===== config.mk =====
export PLATFORM = ihp-sg13g2
export DESIGN_NAME = rll27_serial_encoder
export DESIGN_NICKNAME = d
export VERILOG_FILES = /design/src/rtl/rll27_serial_encoder.sv
export SDC_FILE = /design/constraint.sdc
export NUM_CORES = 1
export LEC_CHECK = 0
export ABC_CLOCK_PERIOD_IN_PS = 4800
export BUFFER_PORTS_ARGS = -buffer_cell sg13g2_buf_4
export CORE_MARGIN = 24
export CORE_UTILIZATION = 35
export DETAILED_ROUTE_END_ITERATION = 10
export PLACE_DENSITY = 0.55
export SYNTH_ARGS = -nofsm -noshare
export SYNTH_HDL_FRONTEND = slang
export SYNTH_SLANG_ARGS = --single-unit

===== constraint.sdc =====
create_clock -name clk_i -period 4.8 [get_ports clk_i]
set_input_delay 0.72 -clock clk_i [delete_from_list [all_inputs] [get_ports clk_i]]
set_output_delay 0.72 -clock clk_i [all_outputs]
set_load 0.005 [all_outputs]

===== src/rtl/rll27_serial_encoder.sv =====
// rll27_serial_encoder
// Serial (2,7) run-length-limited channel encoder. User words are appended
// MSB-first to a pending bit buffer, parsed with the (2,7) prefix table and
// streamed out one channel bit per clock, optionally NRZI-modulated.
//
// Ports:
//   clk_i         single clock, all logic on the rising edge
//   rst_i         synchronous active-high reset
//   data_i        user data word, MSB transmitted first
//   data_valid_i  data_i is valid
//   data_ready_o  a word can be accepted this cycle (registered)
//   flush_i       pulse: zero-pad the residual bits and terminate the stream
//   nrzi_en_i     1 = line_o is NRZI, 0 = line_o follows code_o
//   code_o        current NRZ channel bit
//   code_valid_o  code_o / line_o carry a channel bit this cycle
//   line_o        line level driven to the medium
//   busy_o        buffer, shifter or output stage holds pending bits
module rll27_serial_encoder #(
    parameter int DATA_W = 8,
    parameter int BUF_W  = 2 * DATA_W
) (
    input  logic              clk_i,
    input  logic              rst_i,
    input  logic [DATA_W-1:0] data_i,
    input  logic              data_valid_i,
    output logic              data_ready_o,
    input  logic              flush_i,
    input  logic              nrzi_en_i,
    output logic              code_o,
    output logic              code_valid_o,
    output logic              line_o,
    output logic              busy_o
);

    localparam int               CNT_W     = $clog2(BUF_W + 1);
    localparam logic [CNT_W-1:0] MAX_FILL  = CNT_W'(BUF_W - DATA_W);
    localparam logic [CNT_W-1:0] WORD_BITS = CNT_W'(DATA_W);

    // Pending bits are left-aligned: pend_q[BUF_W-1] is the oldest bit and
    // every position at or below the fill level is kept at zero. That zero
    // tail doubles as the flush padding, so a flushed residual is parsed by
    // simply ignoring the "enough bits buffered" condition.
    logic [BUF_W-1:0] pend_q;
    logic [BUF_W-1:0] pend_shift;
    logic [BUF_W-1:0] pend_d;
    logic [BUF_W-1:0] word_ext;
    logic [CNT_W-1:0] cnt_q;
    logic [CNT_W-1:0] cnt_rem;
    logic [CNT_W-1:0] cnt_d;
    logic             flush_q;
    logic             flush_d;

    logic [7:0]       sh_q;
    logic [7:0]       sh_d;
    logic [3:0]       sh_cnt_q;
    logic [3:0]       sh_cnt_d;

    logic [3:0]       head;
    logic [2:0]       pat_len;
    logic [CNT_W-1:0] pat_len_w;
    logic [CNT_W-1:0] take;
    logic [7:0]       cw;
    logic [3:0]       cw_len;
    logic             match;
    logic             load;
    logic             accept;
    logic             emit;
    logic             bit_out;

    // Prefix parser: look at the four oldest buffered bits and pick the
    // matching table entry. Codewords are returned left-aligned in 8 bits.
    always_comb begin
        head    = pend_q[BUF_W-1 -: 4];
        pat_len = 3'd2;
        cw      = 8'b0100_0000;
        cw_len  = 4'd4;
        if (head[3]) begin
            pat_len = 3'd2;
            cw_len  = 4'd4;
            cw      = head[2] ? 8'b1000_0000 : 8'b0100_0000;
        end else begin
            case (head[2:1])
                2'b00: begin
                    pat_len = 3'd3;
                    cw_len  = 4'd6;
                    cw      = 8'b0001_0000;
                end
                2'b10: begin
                    pat_len = 3'd3;
                    cw_len  = 4'd6;
                    cw      = 8'b1001_0000;
                end
                2'b11: begin
                    pat_len = 3'd3;
                    cw_len  = 4'd6;
                    cw      = 8'b0010_0000;
                end
                default: begin
                    pat_len = 3'd4;
                    cw_len  = 4'd8;
                    cw      = head[0] ? 8'b0000_1000 : 8'b0010_0100;
                end
            endcase
        end
    end

    // Next-state logic. The shifter reloads when empty or while its last bit
    // moves to the output stage, which keeps codewords back-to-back. The
    // buffer first loses the consumed prefix and then gains the new word,
    // so a word and a flush in the same cycle pad after that word.
    always_comb begin
        pat_len_w = CNT_W'(pat_len);
        match     = (cnt_q != '0) && ((pat_len_w <= cnt_q) || flush_q);
        load      = match && (sh_cnt_q <= 4'd1);
        take      = '0;
        if (load) begin
            take = (pat_len_w <= cnt_q) ? pat_len_w : cnt_q;
        end

        accept     = data_valid_i && data_ready_o;
        pend_shift = pend_q << take;
        cnt_rem    = cnt_q - take;
        word_ext   = {data_i, {(BUF_W - DATA_W){1'b0}}};
        pend_d     = pend_shift;
        cnt_d      = cnt_rem;
        if (accept) begin
            pend_d = pend_shift | (word_ext >> cnt_rem);
            cnt_d  = cnt_rem + WORD_BITS;
        end

        // A flush only means something while there are bits to terminate;
        // it stays armed until the padded residual has been consumed.
        flush_d = (flush_q || flush_i) && (cnt_d != '0);

        emit    = (sh_cnt_q != 4'd0);
        bit_out = emit && sh_q[7];
        sh_d     = sh_q;
        sh_cnt_d = sh_cnt_q;
        if (load) begin
            sh_d     = cw;
            sh_cnt_d = cw_len;
        end else if (emit) begin
            sh_d     = sh_q << 1;
            sh_cnt_d = sh_cnt_q - 4'd1;
        end
    end

    // State and registered outputs. Acceptance is held off while a flush is
    // armed so the residual being padded cannot be extended by a later word.
    always_ff @(posedge clk_i) begin
        if (rst_i) begin
            pend_q       <= '0;
            cnt_q        <= '0;
            flush_q      <= 1'b0;
            sh_q         <= 8'd0;
            sh_cnt_q     <= 4'd0;
            code_o       <= 1'b0;
            code_valid_o <= 1'b0;
            line_o       <= 1'b0;
            busy_o       <= 1'b0;
            data_ready_o <= 1'b1;
        end else begin
            pend_q       <= pend_d;
            cnt_q        <= cnt_d;
            flush_q      <= flush_d;
            sh_q         <= sh_d;
            sh_cnt_q     <= sh_cnt_d;
            code_o       <= bit_out;
            code_valid_o <= emit;
            line_o       <= nrzi_en_i ? (line_o ^ bit_out) : bit_out;
            busy_o       <= (cnt_d != '0) || (sh_cnt_d != 4'd0) || emit;
            data_ready_o <= (cnt_d <= MAX_FILL) && !flush_d;
        end
    end

endmodule

===== ihp-sg13g2_excerpts/config.mk =====
# From ihp-sg13g2/config.mk (excerpt)
# A value set with ?= is a default, which the design's own settings replace.
export DONT_USE_CELLS += \
sg13g2_lgcp_1 \
sg13g2_sighold \
sg13g2_slgcp_1 \
sg13g2_dfrbp_2
export IO_PLACER_V ?= Metal2
export IO_PLACER_H ?= Metal3
export CORE_MARGIN ?= 17.5
export PLACE_DENSITY ?= 0.65
export MIN_ROUTING_LAYER    ?= Metal2
export MAX_ROUTING_LAYER    ?= Metal5

===== ihp-sg13g2_excerpts/tech.lef =====
# From ihp-sg13g2/lef/sg13g2_tech.lef (excerpt)
LAYER Metal2
  TYPE ROUTING ;
  DIRECTION VERTICAL ;
  PITCH 0.48 ;
  WIDTH 0.20 ;
END Metal2
LAYER Metal3
  TYPE ROUTING ;
  DIRECTION HORIZONTAL ;
  PITCH 0.42 ;
  WIDTH 0.20 ;
END Metal3
LAYER Metal4
  TYPE ROUTING ;
  DIRECTION VERTICAL ;
  PITCH 0.48 ;
  WIDTH 0.20 ;
END Metal4
LAYER Metal5
  TYPE ROUTING ;
  DIRECTION HORIZONTAL ;
  PITCH 0.42 ;
  WIDTH 0.20 ;
END Metal5
# From ihp-sg13g2/lef/sg13g2_stdcell.lef (excerpt)
SITE CoreSite
  CLASS CORE ;
  SIZE 0.48 BY 3.78 ;
END CoreSite

===== ihp-sg13g2_excerpts/setRC.tcl =====
# From ihp-sg13g2/setRC.tcl (excerpt)
# Resistance in kohm and capacitance in pF, per um of wire. Final timing uses extracted values instead.
set_layer_rc -layer Metal2 -resistance 2.53519E-03 -capacitance 1.69121E-04
set_layer_rc -layer Metal3 -resistance 1.54329E-03 -capacitance 1.82832E-04
set_layer_rc -layer Metal4 -resistance 6.31424E-04 -capacitance 1.66454E-04
set_layer_rc -layer Metal5 -resistance 6.84051E-04 -capacitance 8.57431E-05
set_wire_rc -signal -resistance 2.07259E-03 -capacitance 1.73072E-04
set_wire_rc -clock -resistance 2.48603E-03 -capacitance 1.44812E-04

===== ihp-sg13g2_excerpts/cells.lib =====
/* Parts of the Liberty data used for synthesis and timing (excerpt, values as in the source). It
   holds, for a selection of cell families, the type with the most instances after synthesis (run
   1). Some cells of the worst setup path after synthesis (run 1) are included. Delay tables are
   given for some arcs of that path, cut to the rows and columns near its slews and loads. Of an
   arc's conditions, only those that set its delay on the path are kept. Other cells, attributes and
   tables are omitted. */
/* ihp-sg13g2/lib/sg13g2_stdcell_typ_1p20V_25C.lib */
library (sg13g2_stdcell_typ_1p20V_25C) {
  delay_model : table_lookup;
  capacitive_load_unit (1,pf);
  leakage_power_unit : "1pW";
  time_unit : "1ns";
  voltage_unit : "1V";
  nom_temperature : 25;
  nom_voltage : 1.2;
  operating_conditions (sg13g2_stdcell_typ_1p20V_25C) {
    process : 1;
    temperature : 25;
    voltage : 1.2;
  }
  lu_table_template (TIMING_DELAY_7x7ds1) {
    variable_1 : input_net_transition;
    variable_2 : total_output_net_capacitance;
  }
  cell (sg13g2_a21oi_1) {
    area : 9.072;
    cell_leakage_power : 114.477;
    pin (Y) {
      direction : "output";
      function : "!((A1*A2)+B1)";
    }
    pin (A1) {
      direction : "input";
      capacitance : 0.00301392;
      rise_capacitance : 0.00298592;
      fall_capacitance : 0.00304192;
    }
    pin (A2) {
      direction : "input";
      capacitance : 0.00304949;
      rise_capacitance : 0.00309582;
      fall_capacitance : 0.00300316;
    }
    pin (B1) {
      direction : "input";
      capacitance : 0.00287829;
      rise_capacitance : 0.0029488;
      fall_capacitance : 0.00280779;
    }
  }
  cell (sg13g2_a221oi_1) {
    area : 14.5152;
    pin (Y) {
      direction : "output";
      function : "!((A1*A2)+(B1*B2)+C1)";
      timing () {
        related_pin : "A2";
        timing_sense : negative_unate;
        timing_type : combinational;
        when : "(A1 * B1 * !B2 * !C1)";
        cell_rise (TIMING_DELAY_7x7ds1) {
          index_1 ("0.0186, 0.0966");
          index_2 ("0.001, 0.0234");
          values ( \
            "0.118621, 0.318279", \
            "0.148888, 0.349803" \
          );
        }
      }
    }
    pin (A1) {
      direction : "input";
      capacitance : 0.00296655;
      rise_capacitance : 0.00294125;
      fall_capacitance : 0.00299185;
    }
    pin (A2) {
      direction : "input";
      capacitance : 0.00300247;
      rise_capacitance : 0.00305076;
      fall_capacitance : 0.00295419;
    }
    pin (B1) {
      direction : "input";
      capacitance : 0.00292453;
      rise_capacitance : 0.00291621;
      fall_capacitance : 0.00293285;
    }
    pin (B2) {
      direction : "input";
      capacitance : 0.00302059;
      rise_capacitance : 0.00308525;
      fall_capacitance : 0.00295594;
    }
    pin (C1) {
      direction : "input";
      capacitance : 0.0028559;
      rise_capacitance : 0.00293337;
      fall_capacitance : 0.00277843;
    }
  }
  cell (sg13g2_buf_16) {
    area : 45.36;
    pin (X) {
      direction : "output";
      function : "A";
      timing () {
        related_pin : "A";
        timing_sense : positive_unate;
        timing_type : combinational;
        cell_rise (TIMING_DELAY_7x7ds1) {
          index_1 ("0.0186, 0.0966");
          index_2 ("0.001, 0.3744");
          values ( \
            "0.0559696, 0.129942", \
            "0.09361, 0.168776" \
          );
        }
      }
    }
    pin (A) {
      direction : "input";
      capacitance : 0.0170499;
      rise_capacitance : 0.0173358;
      fall_capacitance : 0.016764;
    }
  }
  cell (sg13g2_dfrbpq_1) {
    area : 48.9888;
    cell_leakage_power : 510.516;
    pin (Q) {
      direction : "output";
      function : "IQ";
      timing () {
        related_pin : "CLK";
        timing_sense : non_unate;
        timing_type : rising_edge;
        cell_rise (TIMING_DELAY_7x7ds1) {
          index_1 ("0.0186, 0.0966");
          index_2 ("0.001, 0.0234");
          values ( \
            "0.156312, 0.221556", \
            "0.193883, 0.259702" \
          );
        }
      }
    }
    pin (CLK) {
      direction : "input";
      capacitance : 0.00276968;
      rise_capacitance : 0.00296935;
      fall_capacitance : 0.00253673;
    }
    pin (D) {
      direction : "input";
      capacitance : 0.00141962;
      rise_capacitance : 0.00140953;
      fall_capacitance : 0.00142972;
    }
    pin (RESET_B) {
      direction : "input";
      capacitance : 0.00508666;
      rise_capacitance : 0.00509659;
      fall_capacitance : 0.00507838;
    }
    ff (IQ,IQN) {
      clear : "RESET_B'";
      clocked_on : "CLK";
      next_state : "D";
    }
  }
  cell (sg13g2_mux2_1) {
    area : 18.144;
    pin (X) {
      direction : "output";
      function : "(!S*A0)+(S*A1)";
      timing () {
        related_pin : "S";
        timing_sense : negative_unate;
        timing_type : combinational;
        when : "(A0 * !A1)";
        cell_fall (TIMING_DELAY_7x7ds1) {
          index_1 ("0.0186, 0.0966, 0.174");
          index_2 ("0.001, 0.0234");
          values ( \
            "0.138607, 0.204684", \
            "0.171992, 0.237997", \
            "0.193266, 0.259153" \
          );
        }
      }
    }
    pin (A0) {
      direction : "input";
      capacitance : 0.00278055;
      rise_capacitance : 0.00282301;
      fall_capacitance : 0.00273808;
    }
    pin (A1) {
      direction : "input";
      capacitance : 0.00288461;
      rise_capacitance : 0.0029269;
      fall_capacitance : 0.00284232;
    }
    pin (S) {
      direction : "input";
      capacitance : 0.00505031;
      rise_capacitance : 0.00509659;
      fall_capacitance : 0.00500403;
    }
  }
  cell (sg13g2_nor2_1) {
    area : 7.2576;
    cell_leakage_power : 82.9235;
    pin (Y) {
      direction : "output";
      function : "!(A+B)";
    }
    pin (A) {
      direction : "input";
      capacitance : 0.00304068;
      rise_capacitance : 0.00301218;
      fall_capacitance : 0.00306918;
    }
    pin (B) {
      direction : "input";
      capacitance : 0.00291906;
      rise_capacitance : 0.00299277;
      fall_capacitance : 0.00284534;
    }
  }
}

---- Use of the excerpt's cells after synthesis (run 1) ----
instances and area
  cell              count  area (sq um)
  nor2_1            42     304.8
  dfrbpq_1          37     1812.6
  a21oi_1           36     326.6
  mux2_1            20     362.9
  a221oi_1          12     174.2
  buf_16            1      45.4
  other types (30)  230    2668.8
  total             378    5695.2

---- Worst setup path after synthesis (run 1), arc by arc ----
No wires, ideal clock.
launch
  path kind ............................... register to register
  clock arrival at the launching flip-flop .. 0.0000 ns
arc by arc
  cell      pins    edges       input slew (ns)  load capacitance (pF)  cell delay (ns)
  dfrbpq_1  CLK->Q  rise->rise  0.0000           0.0173                 0.1948
  buf_16    A->X    rise->rise  0.0798           0.0299                 0.0913
  nand2b_2  A_N->Y  rise->rise  0.0242           0.0087                 0.0823
  buf_8     A->X    rise->rise  0.0358           0.0231                 0.0729
  mux2_1    S->X    rise->fall  0.0258           0.0059                 0.1562
  a221oi_1  A2->Y   fall->rise  0.0439           0.0027                 0.1433
  buf_2     A->X    rise->rise  0.1034           0.0228                 0.1296
  buf_8     A->X    rise->rise  0.0598           0.0343                 0.0890
  mux2_2    S->X    rise->fall  0.0322           0.0149                 0.1897
  nor2_2    B->Y    fall->rise  0.0545           0.0376                 0.1569
  mux4_1    S0->X   rise->fall  0.1719           0.0082                 0.2850
  and2_1    B->X    fall->fall  0.0560           0.0028                 0.0832
  a221oi_1  C1->Y   fall->rise  0.0215           0.0031                 0.0775
  a21oi_1   A2->Y   rise->fall  0.1106           0.0014                 0.0780
at the end point
  data arrival time ....................... 1.8296 ns
  data required time ...................... 4.6739 ns
  slack ................................... 2.8442 ns

==> flow_summary.toml, run 1 <==
[status]
status = "finished, final reports clean"

[cts]
cts_setup_buffers = 0
cts_resized = 0
cts_max_path_buffers = 2
numCtsBuffers = 9
clkSinkCount = 37
cts_root_buf = "buf_4"
ctsHoldBuffers = 0
clk_pin_slew_ns = 0.04
insertion_delay_ns = 0.22
cts_tree = "done"
h-tree-depth = 3

[worst_hold_path]
holdCritPathClass = "flop to flop"
holdPathStages = 1
worstHoldStart = "sh_q[7]$_SDFFE_PP0P_"
holdPathEnd = "code_o$_SDFF_PP0_"

[global_routing]
grt_start_max_net_pins = 9
antenna_found_initial = 0
grt_pass1_wl_um = 19150
grtUsageTotal_pct = 5.409
grt_overflow_total = 0
grt_pass1_vias = 2985

[final_layout]
fill_cells = 1043
fin_cells = 433
drive_above_1_share_pct = 8.083
fin_nets = 445
final_cell_area_sq_um = 6075
area_delta_synth_final_pct = 6.658
post-route-util_pct = 38.28
diodes = 0

[setup_path]
critPathMaxFanout = 8
r2r_cells = 10
cp.depth = 10
critPathLaunchType = "flop"
cp_slowest_cell = "a221oi_1"
r2r-end = "pend_q[5]$_SDFF_PP0_"
endpoint_kind = "flop"
crit_type = "flop to flop"
reg2reg_slack_ns = 2.23
crit_top_cell = "mux2_1"
crit_chain = "nand2b_2 -> mux2_1 -> a221oi_1 -> nor2_1 -> nand2_2 -> buf_1 -> mux4_1 -> mux2_1 -> a21oi_1 -> or3_1"
crit_family = "simple AND/OR/NAND/NOR gates"
r2r_start = "pend_q[13]$_SDFF_PP0_"
critPathBufInv = 1
required_ns = 4.91
slowest_delay_ns = 0.46
worstPathArrival_ns = 2.68

[timing]
min_period_over_period_pct = 53.62
clock-skew-final_ns = 0.006127
fmax_mhz = 388.5
holdWs_ns = 0.2948
tightest_slew_ns = 0.5139
setup_viol = 0
slew_violations = 0
max-slew-margin-rel_pct = 79.51
hold_viol = 0
drv_fanout = 0
min_period_ns = 2.574
setup-tns-final_ns = 0
rsz0062_at_grt = "false"

[placement]
port_buffers = 17
placed_area_sq_um = 5928
hpwl_um = 9550
routabilityCongestion = 0.4943
numPlacedInstances = 421

[floorplan]
rows = 33
core-area_sq_um = 15870
die_width_um = 175.6
nWellTaps = 0
fp.dieH_um = 175.6
initial_utilization_pct = 35.89
io_pins = 18
dieArea_sq_um = 30820

[synthesis]
synth_seq_cells = 37
synthCells = 378
syn_area_per_cell_sq_um = 15.07
synth_area_sq_um = 5695
synth_cell_type_count = 36
yosysWarnings = 1
ys_seq_area_share_pct = 31.83
synth_ff_type = "dfrbpq_1"

[flow_run]
cap_violations = 0

[route]
avgViaCountPerCell = 6.557
wl_per_cell_um = 27.07
remaining_drc_errors = 0
wl_um = 11720
vias = 2839
drt_pass1_iterations = 4
drtIter0Drc = 219
antenna_left = 0

[pwr]
max-vdd-ir-drop_mv = 3.840
p_leak_nw = 629.9
power_density_nw_per_um2 = 296.2
==> layout by cell type (no fill, tap or decap), types with 15 or more instances in the layout <==
cell | synthesis | final
tiehi | 1 | 37
inv_1 | 12 | 15
dfrbpq_1 | 37 | 37
a21oi_1 | 36 | 36
mux2_1 | 20 | 20
and2_1 | 15 | 15
nor2_1 | 42 | 42
nand3_1 | 16 | 16
buf_1 | 15 | 26
buf_4 | 5 | 26
nand2_1 | 22 | 22
o21ai_1 | 36 | 36
==> cell type report <==
type	instances	area, sq um	share of cell area, %
multi-input combinational	292	3346	55.08
sequential	37	1813	29.84
timing repair buffer	43	435.5	7.168
tie	37	268.5	4.421
clock buffer	9	130.6	2.151
inverter	12	65.32	1.075
clock inverter	3	16.33	0.2688
==> power by group <==
part	total, mW	internal (mW)	switching, mW
sequential	0.617	0.553	0.0648
clock	0.143	0.0705	0.0720
combinational	1.04	0.481	0.558
==> synth_stat cells (9+ instances only) <==
| master | count | area, sq um |
|---|---|---|
| nor2_1 | 42 | 304.8 |
| a221oi_1 | 12 | 174.2 |
| inv_1 | 12 | 65.32 |
| mux4_1 | 14 | 533.4 |
| o21ai_1 | 36 | 326.6 |
| nor3_1 | 9 | 81.65 |
| a21oi_1 | 36 | 326.6 |
| buf_1 | 15 | 108.9 |
| mux2_1 | 20 | 362.9 |
| dfrbpq_1 | 37 | 1813 |
| and2_1 | 15 | 136.1 |
| nand3_1 | 16 | 145.2 |
| nand2_1 | 22 | 159.7 |
| or2_1 | 11 | 99.79 |
==> worst max-delay path by stage <==
stage	start	end	slack (ns)
2_1_floorplan	pend_q[14]$_SDFF_PP0_	pend_q[6]$_SDFF_PP0_	2.84
3_3_place_gp	pend_q[13]$_SDFF_PP0_	pend_q[5]$_SDFF_PP0_	2.41
3_5_place_dp	pend_q[13]$_SDFF_PP0_	pend_q[5]$_SDFF_PP0_	2.25
4_1_cts	pend_q[13]$_SDFF_PP0_	pend_q[5]$_SDFF_PP0_	2.23
5_1_grt	pend_q[13]$_SDFF_PP0_	pend_q[5]$_SDFF_PP0_	2.00
6_report	pend_q[13]$_SDFF_PP0_	pend_q[5]$_SDFF_PP0_	2.23
==> flip-flops by register name, summed over array words and instances, names as in the netlist <==
register and count:
code_o 1, cnt_q 5, sh_q 6, code_valid_o 1
sh_cnt_q 4, busy_o 1, line_o 1, data_ready_o 1
pend_q 16, flush_q 1
==> kinds of logic after synthesis <==
family,share of synthesized area (%)
DFF,31.83
buffers and inverters,9.303
xor gates and xnor gates,0.5097
muxes,16.44
other,0.1274
AOI/OAI and AO/OA,17.26
and+or+nand+nor,24.53
==> through the flow <==
| step | worst slack (ns) | total power, mW |
|---|---|---|
| floorplan | 2.844 | 1.508 |
| detailed placement | 2.248 | 1.654 |
| global route | 1.997 | 1.940 |
| global placement | 2.408 | 1.647 |
| finish | 2.226 | 1.799 |
| CTS | 2.233 | 1.805 |
==> layer usage <==
layer / up-vias / wire length [um] / track usage [%]
Metal5: - / 0 / 0
Metal3: 77 / 5380 / 8.720
Metal1: 1462 / - / -
Metal2: 1300 / 5819 / 13.28
Metal4: 0 / 521 / 0.1460
No activity file was read; power rests on OpenSTA's default activity.
==> inputs of run 2 (changes only) <==
--- a/config.mk
+++ b/config.mk
@@ -5,12 +5,12 @@
 export SDC_FILE = /design/constraint.sdc
 export NUM_CORES = 1
 export LEC_CHECK = 0
-export ABC_CLOCK_PERIOD_IN_PS = 4800
+export ABC_CLOCK_PERIOD_IN_PS = 2300
 export BUFFER_PORTS_ARGS = -buffer_cell sg13g2_buf_4
 export CORE_MARGIN = 24
 export CORE_UTILIZATION = 35
 export DETAILED_ROUTE_END_ITERATION = 10
-export PLACE_DENSITY = 0.55
+export PLACE_DENSITY = 0.56
 export SYNTH_ARGS = -nofsm -noshare
 export SYNTH_HDL_FRONTEND = slang
 export SYNTH_SLANG_ARGS = --single-unit
==> constraint.sdc (replaced) <==
create_clock -name clk_i -period 2.3 [get_ports clk_i]
set_input_delay 0.345 -clock clk_i [delete_from_list [all_inputs] [get_ports clk_i]]
set_output_delay 0.345 -clock clk_i [all_outputs]
set_load 0.005 [all_outputs]
==> flow_summary.toml, run 2 (synthesized netlist as in run 1, its figures left out) <==
[cts]
insertion_delay_ns = 0.23
cts_max_path_buffers = 2
numCtsBuffers = 9
clkSinkCount = 37
cts_root_buf = "buf_4"
clk_pin_slew_ns = 0.05
h-tree-depth = 3
ctsHoldBuffers = 0
cts_tree = "done"

[global_routing]
grt_start_max_net_pins = 9
metal4_usage_pct = 0.05839
grt_pass1_vias = 2972
use_metal2_pct = 13.62
grt_pass1_wl_um = 19160
antenna_found_initial = 0
grt_overflow_total = 0
grt.busiest_layer = "Metal2"
grtUsageTotal_pct = 5.480
use_metal3_pct = 8.776

[route]
antenna_left = 0
wl_per_cell_um = 27.09
avgViaCountPerCell = 6.661
wl_metal2_um = 5867
vias = 2964
drtIter0Drc = 162
wl_um = 12060
wl_metal3_um = 5559
remaining_drc_errors = 0
wl_metal4_um = 621
drt_pass1_iterations = 4

[timing]
setup-tns-final_ns = 0
min_period_ns = 2.165
max-slew-margin-rel_pct = 84.38
fin_ws_ns = 0.1349
slew_violations = 0
clock-skew-final_ns = 0.01137
hold_viol = 0
tightest_slew_ns = 0.3917
fmax_mhz = 461.9
setup_viol = 0
min_period_over_period_pct = 94.13
drv_fanout = 0
holdWs_ns = 0.2701

[pwr]
power_density_nw_per_um2 = 624.2
p_leak_nw = 619.6
max-vdd-ir-drop_mv = 5.819
totalPowerFinal_mw = 3.853

[floorplan]
rows = 33
io_pins = 18
nWellTaps = 0
dieArea_sq_um = 30820
initial_utilization_pct = 35.89
fp.dieH_um = 175.6
core-area_sq_um = 15870
die_width_um = 175.6

[final_layout]
fill_cells = 1063
reg_top3 = "pend_q (16), sh_q (6), cnt_q (5)"
area_delta_synth_final_pct = 8.378
fin_nets = 457
drive_above_1_share_pct = 8.764
largest_reg_flops = 16
final_common_cell = "nor2_1"
top_register = "pend_q"
final_cell_mix = "nor2_1 (42), dfrbpq_1 (37), tiehi (37)"
final_cell_area_sq_um = 6173
diodes = 0
seq_area_sq_um = 1813
multi_input_area_sq_um = 3351

[setup_path]
slowest_delay_ns = 0.32
cp.depth = 10
critPathLaunchType = "flop"
critPathMaxFanout = 7
crit_start = "pend_q[13]$_SDFF_PP0_"
worstPathArrival_ns = 2.27
r2r_cells = 10
r2r_start = "pend_q[13]$_SDFF_PP0_"
r2r-end = "pend_q[9]$_SDFF_PP0_"
endpoint_kind = "flop"
cp_slowest_cell = "nor4_1"
required_ns = 2.40
crit_type = "flop to flop"
crit_chain = "nand2b_2 -> mux2_1 -> a221oi_1 -> nor4_1 -> nor2_1 -> nor3_1 -> buf_2 -> nand3_1 -> and2_1 -> a21oi_1"
critPathBufInv = 1
crit_family = "simple AND/OR/NAND/NOR gates"
crit_end = "pend_q[9]$_SDFF_PP0_"
reg2reg_slack_ns = 0.13

[placement]
hpwl_um = 9788
port_buffers = 17
placed_area_sq_um = 6006
pre_cts_slack_ns = 0.1880
routabilityCongestion = 0.5021

[flow_run]
cap_violations = 0

[status]
status = "finished, final reports clean"

[worst_hold_path]
holdCritPathClass = "input port to flop"
[run 2: changes by cell type in the layout (fill, tap and decap cells not counted), sizes merged]
cell	previous run	this run
buf	52	64
[run 2: timing repair]
action	4_1_cts	5_1_grt
endpoints found under the setup margin	0	3
gates resized for setup	0	1
setup buffers	0	2
[run 2: final cells by class]
class / count / share of cell area (%)
repair buffers: 55 / 8.554
inverters: 12 / 1.058
tie cells: 37 / 4.350
clock buffers: 9 / 2.116
clock inverters: 3 / 0.2646
multi-input cells: 292 / 54.29
flip-flops and latches: 37 / 29.37
[run 2: routing by layer]
metal	up-vias	part of all wire [%]
Metal3	116	46
Metal4	4	5.2
Metal2	1352	49
Metal5	-	0.066
Metal1	1492	-
[run 2: per-stage QoR]
step | cells | util, %
CTS | 443 | 38.78
global route | 445 | 38.90
global placement | 431 | 37.85
finish | 445 | 38.90
floorplan | 414 | -
detailed placement | 431 | 37.85
[run 2: how the worst min path moves through the flow]
stage          depth (start not counted)             endpoint                 start
2_1_floorplan                          1    code_o$_SDFF_PP0_  sh_q[7]$_SDFFE_PP0P_
3_3_place_gp                           1    code_o$_SDFF_PP0_  sh_q[7]$_SDFFE_PP0P_
3_5_place_dp                           1    code_o$_SDFF_PP0_  sh_q[7]$_SDFFE_PP0P_
4_1_cts                                2  cnt_q[0]$_SDFF_PP0_                 rst_i
5_1_grt                                2  cnt_q[0]$_SDFF_PP0_                 rst_i
6_report                               2  cnt_q[0]$_SDFF_PP0_                 rst_i
[run 2: power by group]
group | total, mW | switching (mW) | internal (mW)
clock | 0.306 | 0.159 | 0.147
sequential | 1.28 | 0.125 | 1.15
combinational | 2.27 | 1.22 | 1.05
==> inputs of run 3 (changes only) <==
--- a/config.mk
+++ b/config.mk
@@ -5,12 +5,14 @@
 export SDC_FILE = /design/constraint.sdc
 export NUM_CORES = 1
 export LEC_CHECK = 0
+export ABC_AREA = 1
 export ABC_CLOCK_PERIOD_IN_PS = 2300
 export BUFFER_PORTS_ARGS = -buffer_cell sg13g2_buf_4
 export CORE_MARGIN = 24
 export CORE_UTILIZATION = 35
 export DETAILED_ROUTE_END_ITERATION = 10
-export PLACE_DENSITY = 0.56
+export PLACE_DENSITY = 0.57
+export SETUP_SLACK_MARGIN = 0.15
 export SYNTH_ARGS = -nofsm -noshare
 export SYNTH_HDL_FRONTEND = slang
 export SYNTH_SLANG_ARGS = --single-unit
==> flow_summary.toml, run 3 <==
[route]
wl_per_cell_um = 19.99
avgViaCountPerCell = 5.481
antenna_left = 0
remaining_drc_errors = 0
wl_um = 9675
vias = 2653
drt_pass1_iterations = 4
drtIter0Drc = 102

[worst_hold_path]
holdCritPathClass = "input port to flop"
holdPathStages = 2

[synthesis]
synth_common_cells = "nand2_1 (69), nor2_1 (42), a21oi_1 (41), o21ai_1 (40), dfrbpq_1 (37)"
synth.most_common_cell = "nand2_1"
synth_ff_type = "dfrbpq_1"
synth_top_area_cell = "dfrbpq_1"
yosysWarnings = 1
synth_area_sq_um = 4939
synth_seq_cells = 37
synth_top_area_share_pct = 36.70
syn_area_per_cell_sq_um = 12.54
synthTopCellsByArea = "dfrbpq_1 (37%), nand2_1 (10%), a21oi_1 (7.5%), o21ai_1 (7.3%), nor2_1 (6.2%)"
synth_cell_type_count = 30
synthCells = 394
ys_seq_area_share_pct = 36.70

[setup_path]
cp.depth = 20
r2r-end = "pend_q[5]$_SDFF_PP0_"
endpoint_kind = "flop"
required_ns = 2.41
crit_type = "flop to flop"
r2r_cells = 20
crit_family = "simple AND/OR/NAND/NOR gates"
critPathLaunchType = "flop"
worstPathArrival_ns = 2.09
slowest_delay_ns = 0.22
crit_chain = "inv_8 -> nand2_2 -> nand3_1 -> nand3_1 -> nand2_2 -> nor2_2 -> nor2b_2 -> nand3_1 -> buf_1 -> nand2_2 -> buf_2 -> nand2_1 -> o21ai_1 -> nand2_1 -> nand3_1 -> nand2b_1 -> nand2_1 -> nand2_1 -> nor2_1 -> nor2_1"
crit_end = "pend_q[5]$_SDFF_PP0_"
critPathBufInv = 3
r2r_start = "pend_q[14]$_SDFF_PP0_"
cp_slowest_cell = "dfrbpq_2"
reg2reg_slack_ns = 0.33
crit_start = "pend_q[14]$_SDFF_PP0_"
critPathMaxFanout = 8

[timing]
hold_viol = 0
holdWs_ns = 0.2676
max-slew-margin-rel_pct = 90.85
min_period_over_period_pct = 85.77
min_period_ns = 1.973
fin_ws_ns = 0.3273
setup_viol = 0
clock-skew-final_ns = 0.006743
tightest_slew_ns = 0.2294
slew_violations = 0
setup-tns-final_ns = 0
fmax_mhz = 506.9
rsz0062_at_grt = "false"
drv_fanout = 0

[cts]
ctsHoldBuffers = 0
h-tree-depth = 3
cts_tree = "done"
cts_max_path_buffers = 2
clkSinkCount = 37
insertion_delay_ns = 0.23
numCtsBuffers = 9
clk_pin_slew_ns = 0.05
cts_root_buf = "buf_4"

[pwr]
totalPowerFinal_mw = 3.152
pwr-share-comb_pct = 52.8
p_leak_nw = 498.5
switching_power_mw = 1.248
switching_share_pct = 39.57
p_int_mw = 1.904
max-vdd-ir-drop_mv = 6.677
clockPowerShare_pct = 9.8
pwr-share-seq_pct = 37.5
power_density_nw_per_um2 = 549.1

[final_layout]
top_register = "pend_q"
post-route-util_pct = 42.70
fin_nets = 496
reg_top3 = "pend_q (16), sh_q (6), cnt_q (5)"
area_delta_synth_final_pct = 16.24
final_cell_area_sq_um = 5741
largest_reg_flops = 16
drive_above_1_share_pct = 15.08
fin_cells = 484
diodes = 0
multi_input_area_sq_um = 2709
fill_cells = 881
final_cell_mix = "nand2_1 (68), nor2_1 (41), o21ai_1 (40), a21oi_1 (40)"
final_common_cell = "nand2_1"
seq_area_sq_um = 1822

[placement]
hpwl_um = 7810
numPlacedInstances = 460
placed_area_sq_um = 5465
pre_cts_slack_ns = 0.2110
port_buffers = 17
routabilityCongestion = 0.4812

[global_routing]
grt_pass1_vias = 2695
grt_overflow_total = 0
grtUsageTotal_pct = 4.770
grt_start_max_net_pins = 9
grt_pass1_wl_um = 15490
antenna_found_initial = 0

[status]
status = "finished, final reports clean"

[floorplan]
dieArea_sq_um = 27820
io_pins = 18
die_width_um = 166.8
initial_utilization_pct = 36.73
fp.dieH_um = 166.8
core-area_sq_um = 13440
rows = 30
nWellTaps = 0

[flow_run]
cap_violations = 0
-- run 3: final cells by class --
| type | instances | area share, % |
|---|---|---|
| clock buffer | 9 | 2.276 |
| sequential | 37 | 31.73 |
| tie | 37 | 4.678 |
| multi-input combinational | 301 | 47.19 |
| inverter | 39 | 4.046 |
| timing repair buffer | 58 | 9.798 |
| clock inverter | 3 | 0.2845 |
-- run 3: worst min-delay path by stage --
stage                                 from                     end  slack (ns)
global route                         rst_i     cnt_q[1]$_SDFF_PP0_        0.25
global placement    sh_cnt_q[0]$_SDFF_PP0_  sh_cnt_q[0]$_SDFF_PP0_        0.27
floorplan           sh_cnt_q[0]$_SDFF_PP0_  sh_cnt_q[0]$_SDFF_PP0_        0.25
finish                               rst_i     cnt_q[2]$_SDFF_PP0_        0.27
CTS                                  rst_i       busy_o$_SDFF_PP0_        0.26
detailed placement  sh_cnt_q[0]$_SDFF_PP0_  sh_cnt_q[0]$_SDFF_PP0_        0.27
-- run 3: logic make-up (layout without fill, tap and decap cells) --
kind of cell / after synthesis / count (layout) / share of synthesized area (%)
compound gates: 93 / 93 / 18.04
xor+xnor: 5 / 5 / 1.470
buf+inv: 55 / 109 / 8.634
flops: 37 / 37 / 36.70
mux: 4 / 4 / 1.470
other cells: 1 / 37 / 0.1470
simple gates: 199 / 199 / 33.54
-- run 3: worst reg2reg max path: stages (launching register included) --
cell,delay (ns)
dfrbpq_2,0.22
inv_8,0.04
nand2_2,0.05
nand3_1,0.04
nand3_1,0.17
nand2_2,0.10
nor2_2,0.05
nor2b_2,0.11
nand3_1,0.16
buf_1,0.13
nand2_2,0.08
buf_2,0.13
nand2_1,0.07
o21ai_1,0.08
nand2_1,0.10
nand3_1,0.05
nand2b_1,0.06
nand2_1,0.04
nand2_1,0.05
nor2_1,0.08
nor2_1,0.05
-- run 3: power groups by stage --
stage | Clock, mW | Combinational (mW) | Sequential (mW)
2_1_floorplan | 0 | 1.26 | 1.17
3_5_place_dp | 0 | 1.57 | 1.19
4_1_cts | 0.319 | 1.58 | 1.18
5_1_grt | 0.346 | 1.87 | 1.19
6_report | 0.308 | 1.66 | 1.18
3_3_place_gp | 0 | 1.56 | 1.19
-- run 3: metal layers --
metal | GRT usage (%) | wire (um) | part of all wire, %
Metal2 | 11.66 | 5142 | 53
Metal5 | 0 | 0 | 0
Metal3 | 7.830 | 4321 | 45
Metal4 | 0 | 212 | 2.2
-- run 3: timing repair --
action	4_1_cts	5_1_grt
setup buffers	0	12
setup endpoints to repair	0	19
resized for setup	0	15
